### src/rtl/regwrite_arbiter_pkg.sv
// regwrite_arbiter_pkg: shared widths, zero-register index and buffered write request type
package regwrite_arbiter_pkg;
  localparam int ADDR_W = 5;
  localparam int DATA_W = 32;
  localparam logic [ADDR_W-1:0] REG_ZERO = 5'd0;
  typedef struct packed {
    logic valid;
    logic kill;
    logic [ADDR_W-1:0] id;
    logic [DATA_W-1:0] data;
  } wr_req_t;
endpackage

### src/rtl/regwrite_arbiter_if.sv
// regwrite_arbiter_if: WB/MDU request, register-file write and hazard signals of the arbiter
interface regwrite_arbiter_if
  import regwrite_arbiter_pkg::*;
#(parameter int DEPTH = 2);
  localparam int CW = $clog2(DEPTH + 1);
  logic is_stalling;
  logic wb_we;
  logic [ADDR_W-1:0] wb_id;
  logic [DATA_W-1:0] wb_data;
  logic mdu_valid;
  logic [ADDR_W-1:0] mdu_id;
  logic [DATA_W-1:0] mdu_data;
  logic mdu_ready;
  logic rf_we;
  logic [ADDR_W-1:0] rf_id;
  logic [DATA_W-1:0] rf_data;
  logic [ADDR_W-1:0] rd_rs_id;
  logic [ADDR_W-1:0] rd_rt_id;
  logic hazard;
  logic [CW-1:0] count;
  modport master (
    output is_stalling, wb_we, wb_id, wb_data, mdu_valid, mdu_id, mdu_data, rd_rs_id, rd_rt_id,
    input mdu_ready, rf_we, rf_id, rf_data, hazard, count
  );
  modport slave (
    input is_stalling, wb_we, wb_id, wb_data, mdu_valid, mdu_id, mdu_data, rd_rs_id, rd_rt_id,
    output mdu_ready, rf_we, rf_id, rf_data, hazard, count
  );
endinterface

### src/rtl/regwrite_fifo.sv
// regwrite_fifo: circular buffer of pending MDU writes with id-match kill and hazard match vector
module regwrite_fifo
  import regwrite_arbiter_pkg::*;
#(parameter int DEPTH = 2) (
  input  logic sys_clk,
  input  logic rst,
  input  logic push,
  input  logic push_kill,
  input  logic [ADDR_W-1:0] push_id,
  input  logic [DATA_W-1:0] push_data,
  input  logic pop,
  input  logic kill_en,
  input  logic [ADDR_W-1:0] kill_id,
  input  logic [ADDR_W-1:0] rs_id,
  input  logic [ADDR_W-1:0] rt_id,
  output wr_req_t head,
  output logic [$clog2(DEPTH+1)-1:0] count,
  output logic [DEPTH-1:0] hit
);
  localparam int PW = $clog2(DEPTH);
  localparam int CW = $clog2(DEPTH + 1);
  wr_req_t mem [DEPTH];
  logic [PW-1:0] hd, tl;
  assign head = mem[hd];
  for (genvar i = 0; i < DEPTH; i++) begin : g_hit
    assign hit[i] = mem[i].valid && !mem[i].kill && (mem[i].id == rs_id || mem[i].id == rt_id);
  end
  // kill matching entries, then retire head and append tail; pointers wrap by width
  always_ff @(posedge sys_clk) begin
    if (rst) begin
      hd <= '0;
      tl <= '0;
      count <= '0;
      for (int j = 0; j < DEPTH; j++) mem[j] <= '0;
    end else begin
      for (int j = 0; j < DEPTH; j++)
        if (kill_en && mem[j].valid && mem[j].id == kill_id) mem[j].kill <= 1'b1;
      if (pop) mem[hd].valid <= 1'b0;
      if (push) mem[tl] <= '{valid: 1'b1, kill: push_kill, id: push_id, data: push_data};
      hd <= hd + PW'(pop);
      tl <= tl + PW'(push);
      count <= count + CW'(push) - CW'(pop);
    end
  end
endmodule

### src/rtl/regwrite_arbiter.sv
// regwrite_arbiter: shares the register-file write port between WB and the MDU
module regwrite_arbiter
  import regwrite_arbiter_pkg::*;
#(parameter int DEPTH = 2) (
  input logic sys_clk,
  input logic rst,
  regwrite_arbiter_if.slave bus
);
  wr_req_t head;
  logic [DEPTH-1:0] hit;
  logic [$clog2(DEPTH+1)-1:0] cnt;
  logic wb_req, wb_kill, mdu_acc, bypass, head_live, pop, push;
  assign bus.count = cnt;
  // WB wins, then a live buffer head, then an MDU bypass into an empty buffer
  always_comb begin
    wb_req = bus.wb_we && bus.wb_id != REG_ZERO;
    wb_kill = wb_req && !bus.is_stalling;
    bus.mdu_ready = !rst && int'(cnt) < DEPTH;
    mdu_acc = bus.mdu_valid && bus.mdu_id != REG_ZERO && bus.mdu_ready;
    bypass = mdu_acc && cnt == '0 && !wb_req && !bus.is_stalling;
    head_live = head.valid && !head.kill;
    pop = head.valid && (head.kill || (!wb_req && !bus.is_stalling));
    push = mdu_acc && !bypass;
    bus.rf_we = !rst && (wb_req || head_live || bypass);
    bus.rf_id = rst ? REG_ZERO : wb_req ? bus.wb_id : head_live ? head.id : bypass ? bus.mdu_id : REG_ZERO;
    bus.rf_data = rst ? '0 : wb_req ? bus.wb_data : head_live ? head.data : bypass ? bus.mdu_data : '0;
    bus.hazard = !rst && (|hit || (mdu_acc && (bus.mdu_id == bus.rd_rs_id || bus.mdu_id == bus.rd_rt_id)));
  end
  regwrite_fifo #(.DEPTH(DEPTH)) u_fifo (
    .sys_clk(sys_clk),
    .rst(rst),
    .push(push),
    .push_kill(wb_kill && bus.wb_id == bus.mdu_id),
    .push_id(bus.mdu_id),
    .push_data(bus.mdu_data),
    .pop(pop),
    .kill_en(wb_kill),
    .kill_id(bus.wb_id),
    .rs_id(bus.rd_rs_id),
    .rt_id(bus.rd_rt_id),
    .head(head),
    .count(cnt),
    .hit(hit)
  );
endmodule

### src/flat_wrapper.sv
// flat-port wrapper written by rule: the top's interface ports become plain ports
module regwrite_arbiter_flat import regwrite_arbiter_pkg::*;
#(parameter int DEPTH = 2)
  (sys_clk, rst, bus_is_stalling, bus_wb_we, bus_wb_id, bus_wb_data, bus_mdu_valid, bus_mdu_id, bus_mdu_data, bus_rd_rs_id, bus_rd_rt_id, bus_mdu_ready, bus_rf_we, bus_rf_id, bus_rf_data, bus_hazard, bus_count);
  regwrite_arbiter_if #(.DEPTH(DEPTH)) bus_i ();
  input logic sys_clk;
  input logic rst;
  input wire logic [$bits(bus_i.is_stalling)-1:0] bus_is_stalling;
  input wire logic [$bits(bus_i.wb_we)-1:0] bus_wb_we;
  input wire logic [$bits(bus_i.wb_id)-1:0] bus_wb_id;
  input wire logic [$bits(bus_i.wb_data)-1:0] bus_wb_data;
  input wire logic [$bits(bus_i.mdu_valid)-1:0] bus_mdu_valid;
  input wire logic [$bits(bus_i.mdu_id)-1:0] bus_mdu_id;
  input wire logic [$bits(bus_i.mdu_data)-1:0] bus_mdu_data;
  input wire logic [$bits(bus_i.rd_rs_id)-1:0] bus_rd_rs_id;
  input wire logic [$bits(bus_i.rd_rt_id)-1:0] bus_rd_rt_id;
  output wire logic [$bits(bus_i.mdu_ready)-1:0] bus_mdu_ready;
  output wire logic [$bits(bus_i.rf_we)-1:0] bus_rf_we;
  output wire logic [$bits(bus_i.rf_id)-1:0] bus_rf_id;
  output wire logic [$bits(bus_i.rf_data)-1:0] bus_rf_data;
  output wire logic [$bits(bus_i.hazard)-1:0] bus_hazard;
  output wire logic [$bits(bus_i.count)-1:0] bus_count;
  assign bus_i.is_stalling = bus_is_stalling;
  assign bus_i.wb_we = bus_wb_we;
  assign bus_i.wb_id = bus_wb_id;
  assign bus_i.wb_data = bus_wb_data;
  assign bus_i.mdu_valid = bus_mdu_valid;
  assign bus_i.mdu_id = bus_mdu_id;
  assign bus_i.mdu_data = bus_mdu_data;
  assign bus_i.rd_rs_id = bus_rd_rs_id;
  assign bus_i.rd_rt_id = bus_rd_rt_id;
  assign bus_mdu_ready = bus_i.mdu_ready;
  assign bus_rf_we = bus_i.rf_we;
  assign bus_rf_id = bus_i.rf_id;
  assign bus_rf_data = bus_i.rf_data;
  assign bus_hazard = bus_i.hazard;
  assign bus_count = bus_i.count;
  regwrite_arbiter #(.DEPTH(DEPTH)) u_core (.sys_clk(sys_clk), .rst(rst), .bus(bus_i));
endmodule
### config.mk
export PLATFORM = ihp-sg13g2
export DESIGN_NAME = regwrite_arbiter_flat
export DESIGN_NICKNAME = d
export VERILOG_FILES = /design/src/rtl/regwrite_arbiter_pkg.sv /design/src/rtl/regwrite_arbiter_if.sv /design/src/rtl/regwrite_fifo.sv /design/src/rtl/regwrite_arbiter.sv /design/src/flat_wrapper.sv
export SDC_FILE = /design/constraint.sdc
export NUM_CORES = 1
export LEC_CHECK = 0
export BUFFER_PORTS_ARGS = -buffer_cell sg13g2_buf_2
export CORE_UTILIZATION = 25
export CTS_BUF_LIST = sg13g2_buf_8
export DETAILED_ROUTE_END_ITERATION = 8
export GPL_ROUTABILITY_DRIVEN = 0
export PLACE_DENSITY = 0.43
export SLEW_MARGIN = 20
export SYNTH_ARGS = -nofsm -noshare
export SYNTH_HDL_FRONTEND = slang
export SYNTH_HIERARCHICAL = 1
export SYNTH_SLANG_ARGS = --single-unit
### constraint.sdc
create_clock -name sys_clk -period 2.2 [get_ports sys_clk]
set_input_delay 0.11 -clock sys_clk [delete_from_list [all_inputs] [get_ports sys_clk]]
set_output_delay 0.11 -clock sys_clk [all_outputs]
set_load 0.02 [all_outputs]
### ihp-sg13g2_excerpts/config.mk
# From ihp-sg13g2/config.mk (excerpt)
# A value set with ?= is a default, which the design's own settings replace.
export DONT_USE_CELLS += \
sg13g2_lgcp_1 \
sg13g2_sighold \
sg13g2_slgcp_1 \
sg13g2_dfrbp_2
export MIN_ROUTING_LAYER    ?= Metal2
export MAX_ROUTING_LAYER    ?= Metal5
### ihp-sg13g2_excerpts/tech.lef
# From ihp-sg13g2/lef/sg13g2_tech.lef (excerpt)
LAYER Metal2
  TYPE ROUTING ;
  DIRECTION VERTICAL ;
  PITCH 0.48 ;
  WIDTH 0.20 ;
END Metal2
LAYER Metal3
  TYPE ROUTING ;
  DIRECTION HORIZONTAL ;
  PITCH 0.42 ;
  WIDTH 0.20 ;
END Metal3
LAYER Metal4
  TYPE ROUTING ;
  DIRECTION VERTICAL ;
  PITCH 0.48 ;
  WIDTH 0.20 ;
END Metal4
LAYER Metal5
  TYPE ROUTING ;
  DIRECTION HORIZONTAL ;
  PITCH 0.42 ;
  WIDTH 0.20 ;
END Metal5
# From ihp-sg13g2/lef/sg13g2_stdcell.lef (excerpt)
SITE CoreSite
  CLASS CORE ;
  SIZE 0.48 BY 3.78 ;
END CoreSite
### ihp-sg13g2_excerpts/setRC.tcl
# From ihp-sg13g2/setRC.tcl (excerpt)
# kohm/um and pF/um, for estimates until the routed wires are extracted.
set_layer_rc -layer Metal2 -resistance 2.53519E-03 -capacitance 1.69121E-04
set_layer_rc -layer Metal3 -resistance 1.54329E-03 -capacitance 1.82832E-04
set_layer_rc -layer Metal4 -resistance 6.31424E-04 -capacitance 1.66454E-04
set_layer_rc -layer Metal5 -resistance 6.84051E-04 -capacitance 8.57431E-05
set_wire_rc -signal -resistance 2.07259E-03 -capacitance 1.73072E-04
set_wire_rc -clock -resistance 2.48603E-03 -capacitance 1.44812E-04
### ihp-sg13g2_excerpts/cells.lib
/* Excerpt of the cell library that the flow read, with its values unchanged. It holds, for a
   selection of cell families, the type with the most instances after synthesis of the first run.
   Some cells of the worst setup path after synthesis of the first run are included. Some of that
   path's arcs have their delay table, with only the index points near the path's slews and loads.
   Where several tables fit an arc's edges, the slowest sets its delay; tables that set no delay on
   this path are left out. Everything else is left out. */
/* ihp-sg13g2/lib/sg13g2_stdcell_typ_1p20V_25C.lib */
library (sg13g2_stdcell_typ_1p20V_25C) {
  delay_model : table_lookup;
  capacitive_load_unit (1,pf);
  leakage_power_unit : "1pW";
  time_unit : "1ns";
  voltage_unit : "1V";
  input_threshold_pct_fall : 50;
  input_threshold_pct_rise : 50;
  nom_temperature : 25;
  nom_voltage : 1.2;
  output_threshold_pct_fall : 50;
  output_threshold_pct_rise : 50;
  slew_lower_threshold_pct_fall : 20;
  slew_lower_threshold_pct_rise : 20;
  slew_upper_threshold_pct_fall : 80;
  slew_upper_threshold_pct_rise : 80;
  operating_conditions (sg13g2_stdcell_typ_1p20V_25C) {
    process : 1;
    temperature : 25;
    voltage : 1.2;
  }
  lu_table_template (TIMING_DELAY_7x7ds1) {
    variable_1 : input_net_transition;
    variable_2 : total_output_net_capacitance;
  }
  cell (sg13g2_a21oi_1) {
    area : 9.072;
    pin (Y) {
      direction : "output";
      function : "!((A1*A2)+B1)";
      timing () {
        related_pin : "A2";
        timing_sense : negative_unate;
        timing_type : combinational;
        cell_fall (TIMING_DELAY_7x7ds1) {
          index_1 ("0.0966, 0.174");
          index_2 ("0.001, 0.0234");
          values ( \
            "0.0725252, 0.175583", \
            "0.0914559, 0.207923" \
          );
        }
      }
    }
    pin (A1) {
      direction : "input";
      capacitance : 0.00301392;
      rise_capacitance : 0.00298592;
      fall_capacitance : 0.00304192;
    }
    pin (A2) {
      direction : "input";
      capacitance : 0.00304949;
      rise_capacitance : 0.00309582;
      fall_capacitance : 0.00300316;
    }
    pin (B1) {
      direction : "input";
      capacitance : 0.00287829;
      rise_capacitance : 0.0029488;
      fall_capacitance : 0.00280779;
    }
  }
  cell (sg13g2_a221oi_1) {
    area : 14.5152;
    pin (Y) {
      direction : "output";
      function : "!((A1*A2)+(B1*B2)+C1)";
      timing () {
        related_pin : "B1";
        timing_sense : negative_unate;
        timing_type : combinational;
        when : "(A1 * !A2 * B2 * !C1)";
        cell_rise (TIMING_DELAY_7x7ds1) {
          index_1 ("0.0186, 0.0966");
          index_2 ("0.001, 0.0234");
          values ( \
            "0.0954356, 0.296232", \
            "0.122105, 0.32595" \
          );
        }
      }
    }
    pin (A1) {
      direction : "input";
      capacitance : 0.00296655;
      rise_capacitance : 0.00294125;
      fall_capacitance : 0.00299185;
    }
    pin (A2) {
      direction : "input";
      capacitance : 0.00300247;
      rise_capacitance : 0.00305076;
      fall_capacitance : 0.00295419;
    }
    pin (B1) {
      direction : "input";
      capacitance : 0.00292453;
      rise_capacitance : 0.00291621;
      fall_capacitance : 0.00293285;
    }
    pin (B2) {
      direction : "input";
      capacitance : 0.00302059;
      rise_capacitance : 0.00308525;
      fall_capacitance : 0.00295594;
    }
    pin (C1) {
      direction : "input";
      capacitance : 0.0028559;
      rise_capacitance : 0.00293337;
      fall_capacitance : 0.00277843;
    }
  }
  cell (sg13g2_a22oi_1) {
    area : 10.8486;
    cell_leakage_power : 138.865;
    pin (Y) {
      direction : "output";
      function : "!((A1*A2)+(B1*B2))";
    }
    pin (A1) {
      direction : "input";
      capacitance : 0.00310361;
      rise_capacitance : 0.00308057;
      fall_capacitance : 0.00312665;
    }
    pin (A2) {
      direction : "input";
      capacitance : 0.00309569;
      rise_capacitance : 0.00314706;
      fall_capacitance : 0.00304433;
    }
    pin (B1) {
      direction : "input";
      capacitance : 0.00303787;
      rise_capacitance : 0.00317505;
      fall_capacitance : 0.0029007;
    }
    pin (B2) {
      direction : "input";
      capacitance : 0.00301539;
      rise_capacitance : 0.00307879;
      fall_capacitance : 0.002952;
    }
  }
  cell (sg13g2_buf_1) {
    area : 7.2576;
    pin (X) {
      direction : "output";
      function : "A";
      timing () {
        related_pin : "A";
        timing_sense : positive_unate;
        timing_type : combinational;
        cell_rise (TIMING_DELAY_7x7ds1) {
          index_1 ("0.0186, 0.0966, 0.174");
          index_2 ("0.001, 0.0234, 0.039, 0.0648, 0.108");
          values ( \
            "0.0497009, 0.115315, 0.158891, 0.230819, 0.350969", \
            "0.0829743, 0.149228, 0.192875, 0.26469, 0.385024", \
            "0.103788, 0.170779, 0.214343, 0.286279, 0.406452" \
          );
        }
      }
    }
    pin (A) {
      direction : "input";
      capacitance : 0.00226339;
      rise_capacitance : 0.00229273;
      fall_capacitance : 0.00223405;
    }
  }
  cell (sg13g2_dfrbpq_1) {
    area : 48.9888;
    cell_leakage_power : 510.516;
    pin (Q) {
      direction : "output";
      function : "IQ";
      timing () {
        related_pin : "CLK";
        timing_sense : non_unate;
        timing_type : rising_edge;
        cell_rise (TIMING_DELAY_7x7ds1) {
          index_1 ("0.0186, 0.0966, 0.174");
          index_2 ("0.001, 0.0234");
          values ( \
            "0.156312, 0.221556", \
            "0.193883, 0.259702", \
            "0.219552, 0.28525" \
          );
        }
      }
    }
    pin (CLK) {
      direction : "input";
      capacitance : 0.00276968;
      rise_capacitance : 0.00296935;
      fall_capacitance : 0.00253673;
    }
    pin (D) {
      direction : "input";
      capacitance : 0.00141962;
      rise_capacitance : 0.00140953;
      fall_capacitance : 0.00142972;
    }
    pin (RESET_B) {
      direction : "input";
      capacitance : 0.00508666;
      rise_capacitance : 0.00509659;
      fall_capacitance : 0.00507838;
    }
    ff (IQ,IQN) {
      clear : "RESET_B'";
      clocked_on : "CLK";
      next_state : "D";
    }
  }
  cell (sg13g2_inv_1) {
    area : 5.4432;
    cell_leakage_power : 63.0032;
    pin (Y) {
      direction : "output";
      function : "!(A)";
    }
    pin (A) {
      direction : "input";
      capacitance : 0.00286745;
      rise_capacitance : 0.0029192;
      fall_capacitance : 0.00281571;
    }
  }
  cell (sg13g2_mux2_1) {
    area : 18.144;
    pin (X) {
      direction : "output";
      function : "(!S*A0)+(S*A1)";
      timing () {
        related_pin : "S";
        timing_sense : negative_unate;
        timing_type : combinational;
        when : "(A0 * !A1)";
        cell_fall (TIMING_DELAY_7x7ds1) {
          index_1 ("0.174, 0.3294");
          index_2 ("0.001, 0.0234");
          values ( \
            "0.193266, 0.259153", \
            "0.223782, 0.289763" \
          );
        }
      }
    }
    pin (A0) {
      direction : "input";
      capacitance : 0.00278055;
      rise_capacitance : 0.00282301;
      fall_capacitance : 0.00273808;
    }
    pin (A1) {
      direction : "input";
      capacitance : 0.00288461;
      rise_capacitance : 0.0029269;
      fall_capacitance : 0.00284232;
    }
    pin (S) {
      direction : "input";
      capacitance : 0.00505031;
      rise_capacitance : 0.00509659;
      fall_capacitance : 0.00500403;
    }
  }
  cell (sg13g2_nor2b_1) {
    area : 9.072;
    pin (Y) {
      direction : "output";
      function : "!(A+!B_N)";
      timing () {
        related_pin : "A";
        timing_sense : negative_unate;
        timing_type : combinational;
        cell_rise (TIMING_DELAY_7x7ds1) {
          index_1 ("0.0186, 0.0966");
          index_2 ("0.001, 0.0234");
          values ( \
            "0.035322, 0.168088", \
            "0.0582541, 0.20336" \
          );
        }
      }
    }
    pin (A) {
      direction : "input";
      capacitance : 0.00292348;
      rise_capacitance : 0.00299738;
      fall_capacitance : 0.00284958;
    }
    pin (B_N) {
      direction : "input";
      capacitance : 0.00226593;
      rise_capacitance : 0.00229613;
      fall_capacitance : 0.00223574;
    }
  }
}
# Use of the excerpt's cells after synthesis of the first run
[synth_cells_by_type] cell="dfrbpq_1" n=82 area_um2=4017.1
[synth_cells_by_type] cell="inv_1" n=78 area_um2=424.6
[synth_cells_by_type] cell="a22oi_1" n=75 area_um2=813.6
[synth_cells_by_type] cell="a21oi_1" n=43 area_um2=390.1
[synth_cells_by_type] cell="mux2_1" n=41 area_um2=743.9
[synth_cells_by_type] cell="a221oi_1" n=19 area_um2=275.8
[synth_cells_by_type] cell="buf_1" n=18 area_um2=130.6
[synth_cells_by_type] cell="nor2b_1" n=4 area_um2=36.3
[synth_cells_by_type] cell="other types (25)" n=230 area_um2=2687.1
[synth_cells_by_type] cell="all cells" n=590 area_um2=9519.1

# Cell delays on the worst setup path before layout of the first run
# Ideal clock, no wire load.
[synth_path_start] path_kind="register to output" launch_clock_arrival_ns=0.0000
[synth_path_arcs] cell="dfrbpq_1" pins="CLK->Q" edge_in_out="rise->rise" input_slew_ns=0.0000 output_load_pF=0.0023 arc_delay_ns=0.1511 out_arrival_ns=0.1511
[synth_path_arcs] cell="buf_1" pins="A->X" edge_in_out="rise->rise" input_slew_ns=0.0221 output_load_pF=0.0152 arc_delay_ns=0.0927 out_arrival_ns=0.2438
[synth_path_arcs] cell="buf_1" pins="A->X" edge_in_out="rise->rise" input_slew_ns=0.0711 output_load_pF=0.0510 arc_delay_ns=0.2151 out_arrival_ns=0.4589
[synth_path_arcs] cell="mux2_1" pins="S->X" edge_in_out="rise->fall" input_slew_ns=0.2150 output_load_pF=0.0079 arc_delay_ns=0.2216 out_arrival_ns=0.6805
[synth_path_arcs] cell="nor2b_1" pins="A->Y" edge_in_out="fall->rise" input_slew_ns=0.0492 output_load_pF=0.0046 arc_delay_ns=0.0664 out_arrival_ns=0.7468
[synth_path_arcs] cell="buf_1" pins="A->X" edge_in_out="rise->rise" input_slew_ns=0.0621 output_load_pF=0.0294 arc_delay_ns=0.1509 out_arrival_ns=0.8977
[synth_path_arcs] cell="buf_1" pins="A->X" edge_in_out="rise->rise" input_slew_ns=0.1278 output_load_pF=0.0310 arc_delay_ns=0.1790 out_arrival_ns=1.0767
[synth_path_arcs] cell="a21oi_1" pins="A2->Y" edge_in_out="rise->fall" input_slew_ns=0.1346 output_load_pF=0.0029 arc_delay_ns=0.0913 out_arrival_ns=1.1680
[synth_path_arcs] cell="a221oi_1" pins="B1->Y" edge_in_out="fall->rise" input_slew_ns=0.0511 output_load_pF=0.0200 arc_delay_ns=0.2779 out_arrival_ns=1.4460
[synth_capture] t_arrival_ns=1.4460 t_required_ns=2.0900 path_slack_ns=0.6440

==> results of run 1 <==
[layout by cell type, fill, tap and decap left out, types with 18 or more instances in the layout]
cell type  netlist  final
nor2_1          27     27
xor2_1          30     30
buf_8           16     19
xnor2_1         19     19
a221oi_1        19     19
o21ai_1         24     24
nand2_1         21     21
a22oi_1         75     75
buf_1           18     59
mux2_1          41     41
a21o_1          18     18
a21oi_1         43     43
nand4_1         24     24
buf_2           10    134
dfrbpq_1        82     82
inv_1           78     92
tiehi            1     82
[layout make-up]
cell class / count / area, um^2 / share of cell area
repair buffers: 195 / 1690 / 0.146
tie cells: 82 / 595 / 0.0512
flip-flops and latches: 82 / 4020 / 0.346
clock inverters: 14 / 76.2 / 0.00656
multi-input cells: 381 / 4420 / 0.380
clock buffers: 17 / 401 / 0.0345
inverters: 78 / 425 / 0.0365
[Yosys cell counts]
cell type  count  area share
a21o_1        18       0.024
a21o_2         1      0.0015
a21oi_1       43       0.041
a221oi_1      19       0.029
a22oi_1       75       0.085
and2_1         2      0.0019
and3_1         1      0.0013
and4_1         2      0.0030
buf_1         18       0.014
buf_2         10      0.0095
buf_4          4      0.0061
buf_8         16       0.040
dfrbpq_1      82        0.42
inv_1         78       0.045
mux2_1        41       0.078
nand2_1       21       0.016
nand2_2        1      0.0011
nand2b_1       9      0.0086
nand3_1        5      0.0048
nand3b_1       2      0.0027
nand4_1       24       0.027
nor2_1        27       0.021
nor2_2         1      0.0011
nor2b_1        4      0.0038
nor2b_2        2      0.0027
nor3_1         3      0.0029
nor4_1         5      0.0057
nor4_2         1      0.0023
o21ai_1       24       0.023
or2_1          1     0.00095
tiehi          1     0.00076
xnor2_1       19       0.029
xor2_1        30       0.046
[flip-flops by register name, summed over array words and instances, names as in the netlist]
signal and cells:
u_core/u_fifo/count 2, u_core/u_fifo/hd 1, u_core/u_fifo/mem 78, u_core/u_fifo/tl 1
[worst max-delay path: cells and delay by family (launching register included)]
family / cells / cell delay (ps)
flops: 1 / 290
simple gates: 1 / 280
buf+inv: 3 / 600
mux: 1 / 240
compound gates: 2 / 210
[worst max-delay path by stage]
stage	end	slack, ps	startpoint	depth (start not counted)
3_3_place_gp	bus_rf_data[21]	350	bus_wb_id[2]	10
6_report	bus_rf_data[21]	240	u_core/u_fifo/hd	7
5_1_grt	bus_rf_data[13]	30	u_core/u_fifo/hd	8
4_1_cts	bus_rf_data[13]	190	u_core/u_fifo/hd	8
2_1_floorplan	bus_rf_id[3]	640	u_core/u_fifo/hd	8
3_5_place_dp	bus_rf_data[21]	320	bus_wb_id[2]	10
[cell families (layout without fill, tap and decap cells)]
logic type / count (synthesis) / in the layout / synth area share
buffers and inverters: 126 / 304 / 0.114
AOI/OAI and AO/OA: 180 / 180 / 0.204
and+or+nand+nor: 111 / 111 / 0.107
muxes: 41 / 41 / 0.0781
xor gates and xnor gates: 49 / 49 / 0.0747
DFF: 82 / 82 / 0.422
other: 1 / 82 / 0.000762
[routing by layer]
layer   part of all wire  GRT usage
Metal3              0.47      0.114
Metal4             0.011          0
Metal2              0.52      0.158
Metal5            0.0018          0
[power by group through the flow]
stage          logic [mW]  clock network [mW]  registers [mW]
6_report            0.468                1.01            2.12
5_1_grt             0.522                1.09            2.12
4_1_cts             0.472                1.04            2.12
3_5_place_dp        0.469                   0            2.14
3_3_place_gp        0.472                   0            2.14
2_1_floorplan       0.288                   0            2.13
[per-stage QoR]
stage	hold WS, ps	cells	setup WS, ps
after global routing	45.3	849	28.3
after floorplan	221	671	644
after global placement	292	818	346
after CTS	44.1	849	186
final	70.4	849	236
after detailed placement	292	818	323
==> impl_metrics.yaml, run 1 <==
status:
  violations: "fanout limit"
  run_status: "finished, violations left"
grt:
  first_global_vias: 5308
  grt_overflow_total: 0
  grtUsageTotal: 0.0671
  grt_max_degree: 17
  grt_pass1_wl_um: 39300
  grt_antenna_before_repair: 0
synth:
  synth-seq-area-share: 0.422
  synth_cells: 590
  synthesis.yosys.warnings: 5
  synth_cell_types: 33
  post_synthesis_average_cell_area_um2: 16.1
  cell_area_synth_um2: 9520
  ys_ff_latch: 82
sta:
  max_freq_mhz: 509
  rsz0062_at_grt: "no"
  fin_skew_ps: 3.03
  timing.max_slew.rel_slack: 0.814
  final-setup-viol-count: 0
  final.setup.tns_ps: 0
  drv_slew: 0
  timing_worst_slew_pin_value_ps: 466
  min_period_ps: 1960
  pins_over_their_fanout_limit: 1
  final.period_utilization: 0.893
  finalHoldViolations: 0
setup_path:
  startpoint_type: "flip-flop"
  setup.worst_path.class: "reg -> out"
  critical_path_required_ps: 2090
  critical-path-slowest-cell: "dfrbpq_1"
  worst_setup_path_end_kind: "output pin"
  reg2reg_setup_slack_ps: 340
  worstReg2RegStart: "u_core/u_fifo/count[1]"
  critical_path_arrival_ps: 1850
  critical_register_to_register_path_endpoint: "u_core/u_fifo/mem[0][0]"
  critical_path.max_fanout: 8
  critPathMaxStageDelay_ps: 290
  r2r.worst_path.cells: 9
  timing.critical_path.cells: "mux2_1 > nor2b_1 > buf_1 > buf_1 > a21oi_1 > a21oi_1 > buf_2"
power_and_ir_drop:
  clock_power_share: 0.280
  internal-power_mw: 2.86
  leakage_power_nw: 1640
  p_switching_mw: 0.729
  vdd.ir_drop.worst_mv: 2.94
  power_share_of_the_combinational_group: 0.130
  power.sequential.fraction: 0.589
  power.density_cell_area_nw_per_um2: 309
  total_power_mw: 3.59
  power.switching_fraction: 0.203
clock_tree:
  cts_sinks: 82
  tritoncts: "built"
  cts-buffers-inserted: 17
  postCtsResizedCells: 0
  cts_root_buf: "buf_8"
  ctsHoldBuffers: 0
  cts_htree_levels: 4
  clkSlewWorstSetupHoldPaths_ps: 30
  clkLatencyLatePin_ps: 240
  cts-root-to-sink-buffers: 2
  cts_setup_buffers: 0
cells_and_area:
  antennaDiodeCount: 0
  nets: 926
  fillers: 2636
  final_core_utilization: 0.309
  share_of_cells_above_drive_strength_1: 0.187
  area_delta_synth_final_pct: 22.0
  postLayoutCellArea_um2: 11600
placed_design:
  place_hpwl_um: 21000
  post_dp_cell_area_um2: 11100
  place.port_buffers: 130
drt:
  wl_metal4_um: 298
  routedWlPerCell_um: 31.4
  drc_errors: 0
  ant_nets: 0
  metal2_length_um: 13800
  drt_pre_antenna_iters: 4
  routed_wl_um: 26600
  via_count_normalized_by_instance_count: 5.76
  drt-initial-drc-count: 258
  dr_wl_metal3_um: 12500
  routed-via-count: 4891
hold_path:
  min_delay_src: "bus_mdu_data[17]"
  hold_removal_path_class: "in -> reg"
  hold-path-endpoint: "u_core/u_fifo/mem[0][17]"
  worstHoldPathCells: 3
floorplanning:
  core_um2: 37600
  die_area_um2: 53000
  std_cell_rows: 51
  dieHeight_um: 230
  initial_core_util: 0.253
  pin_count: 131
  tapCellCount: 0
  die_x_um: 230
job:
  cap_violations: 0
(Power assumes the default switching activity.)
==> run 2, diff against run 1 <==
--- a/config.mk
+++ b/config.mk
@@ -10,7 +10,7 @@
 export CTS_BUF_LIST = sg13g2_buf_8
 export DETAILED_ROUTE_END_ITERATION = 8
 export GPL_ROUTABILITY_DRIVEN = 0
-export PLACE_DENSITY = 0.43
+export PLACE_DENSITY_LB_ADDON = 0.2
 export SLEW_MARGIN = 20
 export SYNTH_ARGS = -nofsm -noshare
 export SYNTH_HDL_FRONTEND = slang
==> run 2 against run 1 <==
Net effect:
- the flow still finishes with violations (fanout limit)
- fmax is 2.0% higher
- flip-flop and latch count did not move
- hold slack worse by 6.5 ps
- die area unchanged
- combinational power barely moved
- count of clock-buffer cells in the layout unchanged
- core utilization about the same
- via count rose by 0.16%
- register-to-register slack better by 120 ps
- worst setup slack improved by 38 ps
- cell count up 0.47%
- critical endpoint is now bus_rf_data[25]
- highest routed layer is now Metal4
==> impl_metrics.yaml, run 2 (synthesized netlist as in run 1, its figures left out) <==
setup_path:
  r2r.worst_path.cells: 9
  critical_path.max_fanout: 7
  startpoint_type: "flip-flop"
  critical_path_arrival_ps: 1820
  worst_setup_path_end_kind: "output pin"
  critical_path_required_ps: 2090
  setup.worst_path.class: "reg -> out"
floorplanning:
  initial_core_util: 0.253
  tapCellCount: 0
  std_cell_rows: 51
  dieHeight_um: 230
  pin_count: 131
  die_x_um: 230
  core_um2: 37600
  die_area_um2: 53000
placed_design:
  placement_stage_worst_setup_slack_ps: 390
  place.port_buffers: 130
  place_hpwl_um: 20900
  post_dp_cell_area_um2: 11100
grt:
  grt_overflow_total: 0
  grtUsageTotal: 0.0668
  grt_antenna_before_repair: 0
  first_global_vias: 5185
  grt_pass1_wl_um: 39000
  grt_max_degree: 17
drt:
  routed_wl_um: 26500
  drc_errors: 0
  drt_pre_antenna_iters: 4
  routedWlPerCell_um: 31.0
  via_count_normalized_by_instance_count: 5.74
  ant_nets: 0
  drt-initial-drc-count: 285
  routed-via-count: 4899
clock_tree:
  cts_sinks: 82
  cts_root_buf: "buf_8"
  ctsHoldBuffers: 0
  cts-root-to-sink-buffers: 2
  clkLatencyLatePin_ps: 240
  cts_setup_buffers: 0
  tritoncts: "built"
  cts_htree_levels: 4
  clkSlewWorstSetupHoldPaths_ps: 30
  postCtsResizedCells: 0
  cts-buffers-inserted: 17
hold_path:
  worstHoldPathCells: 3
  hold_removal_path_class: "in -> reg"
sta:
  final-setup-viol-count: 0
  timing.final.ws_setup_ps: 273
  finalHoldViolations: 0
  timing_worst_slew_pin_value_ps: 371
  fin_skew_ps: 12.8
  rsz0062_at_grt: "no"
  max_freq_mhz: 519
  final.period_utilization: 0.876
  final.setup.tns_ps: 0
  drv_slew: 0
  min_period_ps: 1930
  timing.max_slew.rel_slack: 0.852
  pins_over_their_fanout_limit: 1
power_and_ir_drop:
  power.density_cell_area_nw_per_um2: 309
  leakage_power_nw: 1650
  vdd.ir_drop.worst_mv: 3.96
  total_power_mw: 3.60
cells_and_area:
  layout_common_cells: "buf_2, inv_1, dfrbpq_1, tiehi, a22oi_1"
  nets: 930
  postLayoutCellArea_um2: 11600
  final_common_cell: "buf_2"
  area_delta_synth_final_pct: 22.1
  fillers: 2608
  largest_register_ff_count: 78
  final_core_utilization: 0.309
  largest_registers_in_the_final_layout: "u_core/u_fifo/mem: 78 flops, u_core/u_fifo/count: 2 flops"
  top_register: "u_core/u_fifo/mem"
  share_of_cells_above_drive_strength_1: 0.185
  antennaDiodeCount: 0
status:
  run_status: "finished, violations left"
  violations: "fanout limit"
job:
  cap_violations: 0
run 2: path summary, 6_finish.rpt:
kind / from / slack, ps / to
worst max-delay path: u_core/u_fifo/hd / 270 / bus_rf_data[25]
worst min-delay path: bus_mdu_data[19] / 60 / u_core/u_fifo/mem[0][19]
worst max register to register: u_core/u_fifo/count[1] / 460 / u_core/u_fifo/mem[1][14]
worst min register to register: u_core/u_fifo/mem[1][21] / 300 / u_core/u_fifo/mem[1][21]
run 2: layout make-up:
| class | instances | area [um^2] | area share |
|---|---|---|---|
| sequential | 82 | 4020 | 0.346 |
| clock inverter | 14 | 76.2 | 0.00656 |
| inverter | 78 | 425 | 0.0365 |
| tie | 82 | 595 | 0.0512 |
| multi-input combinational | 381 | 4420 | 0.380 |
| timing repair buffer | 199 | 1690 | 0.146 |
| clock buffer | 17 | 401 | 0.0345 |
run 2: worst max-delay path, cell delays in order, from the launching register on:
cell	delay, ps
dfrbpq_1	210
mux2_1	180
nand2b_1	80
and4_1	290
and3_1	330
buf_1	230
a21o_1	150
buf_2	100
run 2: power by group:
| group | switching (mW) | internal (mW) |
|---|---|---|
| Combinational | 0.277 | 0.190 |
| Clock | 0.429 | 0.582 |
| Sequential | 0.0278 | 2.09 |
run 2: layer usage:
metal   wire length (um)  track usage  part of all wire
Metal2             14100        0.160              0.53
Metal3             12100        0.112              0.46
Metal4               265            0             0.010
Metal5                 0            0                 0
run 2: through the flow:
| step | std cells | hold slack, ps |
|---|---|---|
| 2_1_floorplan | 671 | 221 |
| 3_3_place_gp | 822 | 289 |
| 3_5_place_dp | 822 | 293 |
| 4_1_cts | 853 | 43.0 |
| 5_1_grt | 853 | 21.2 |
| 6_report | 853 | 64.0 |
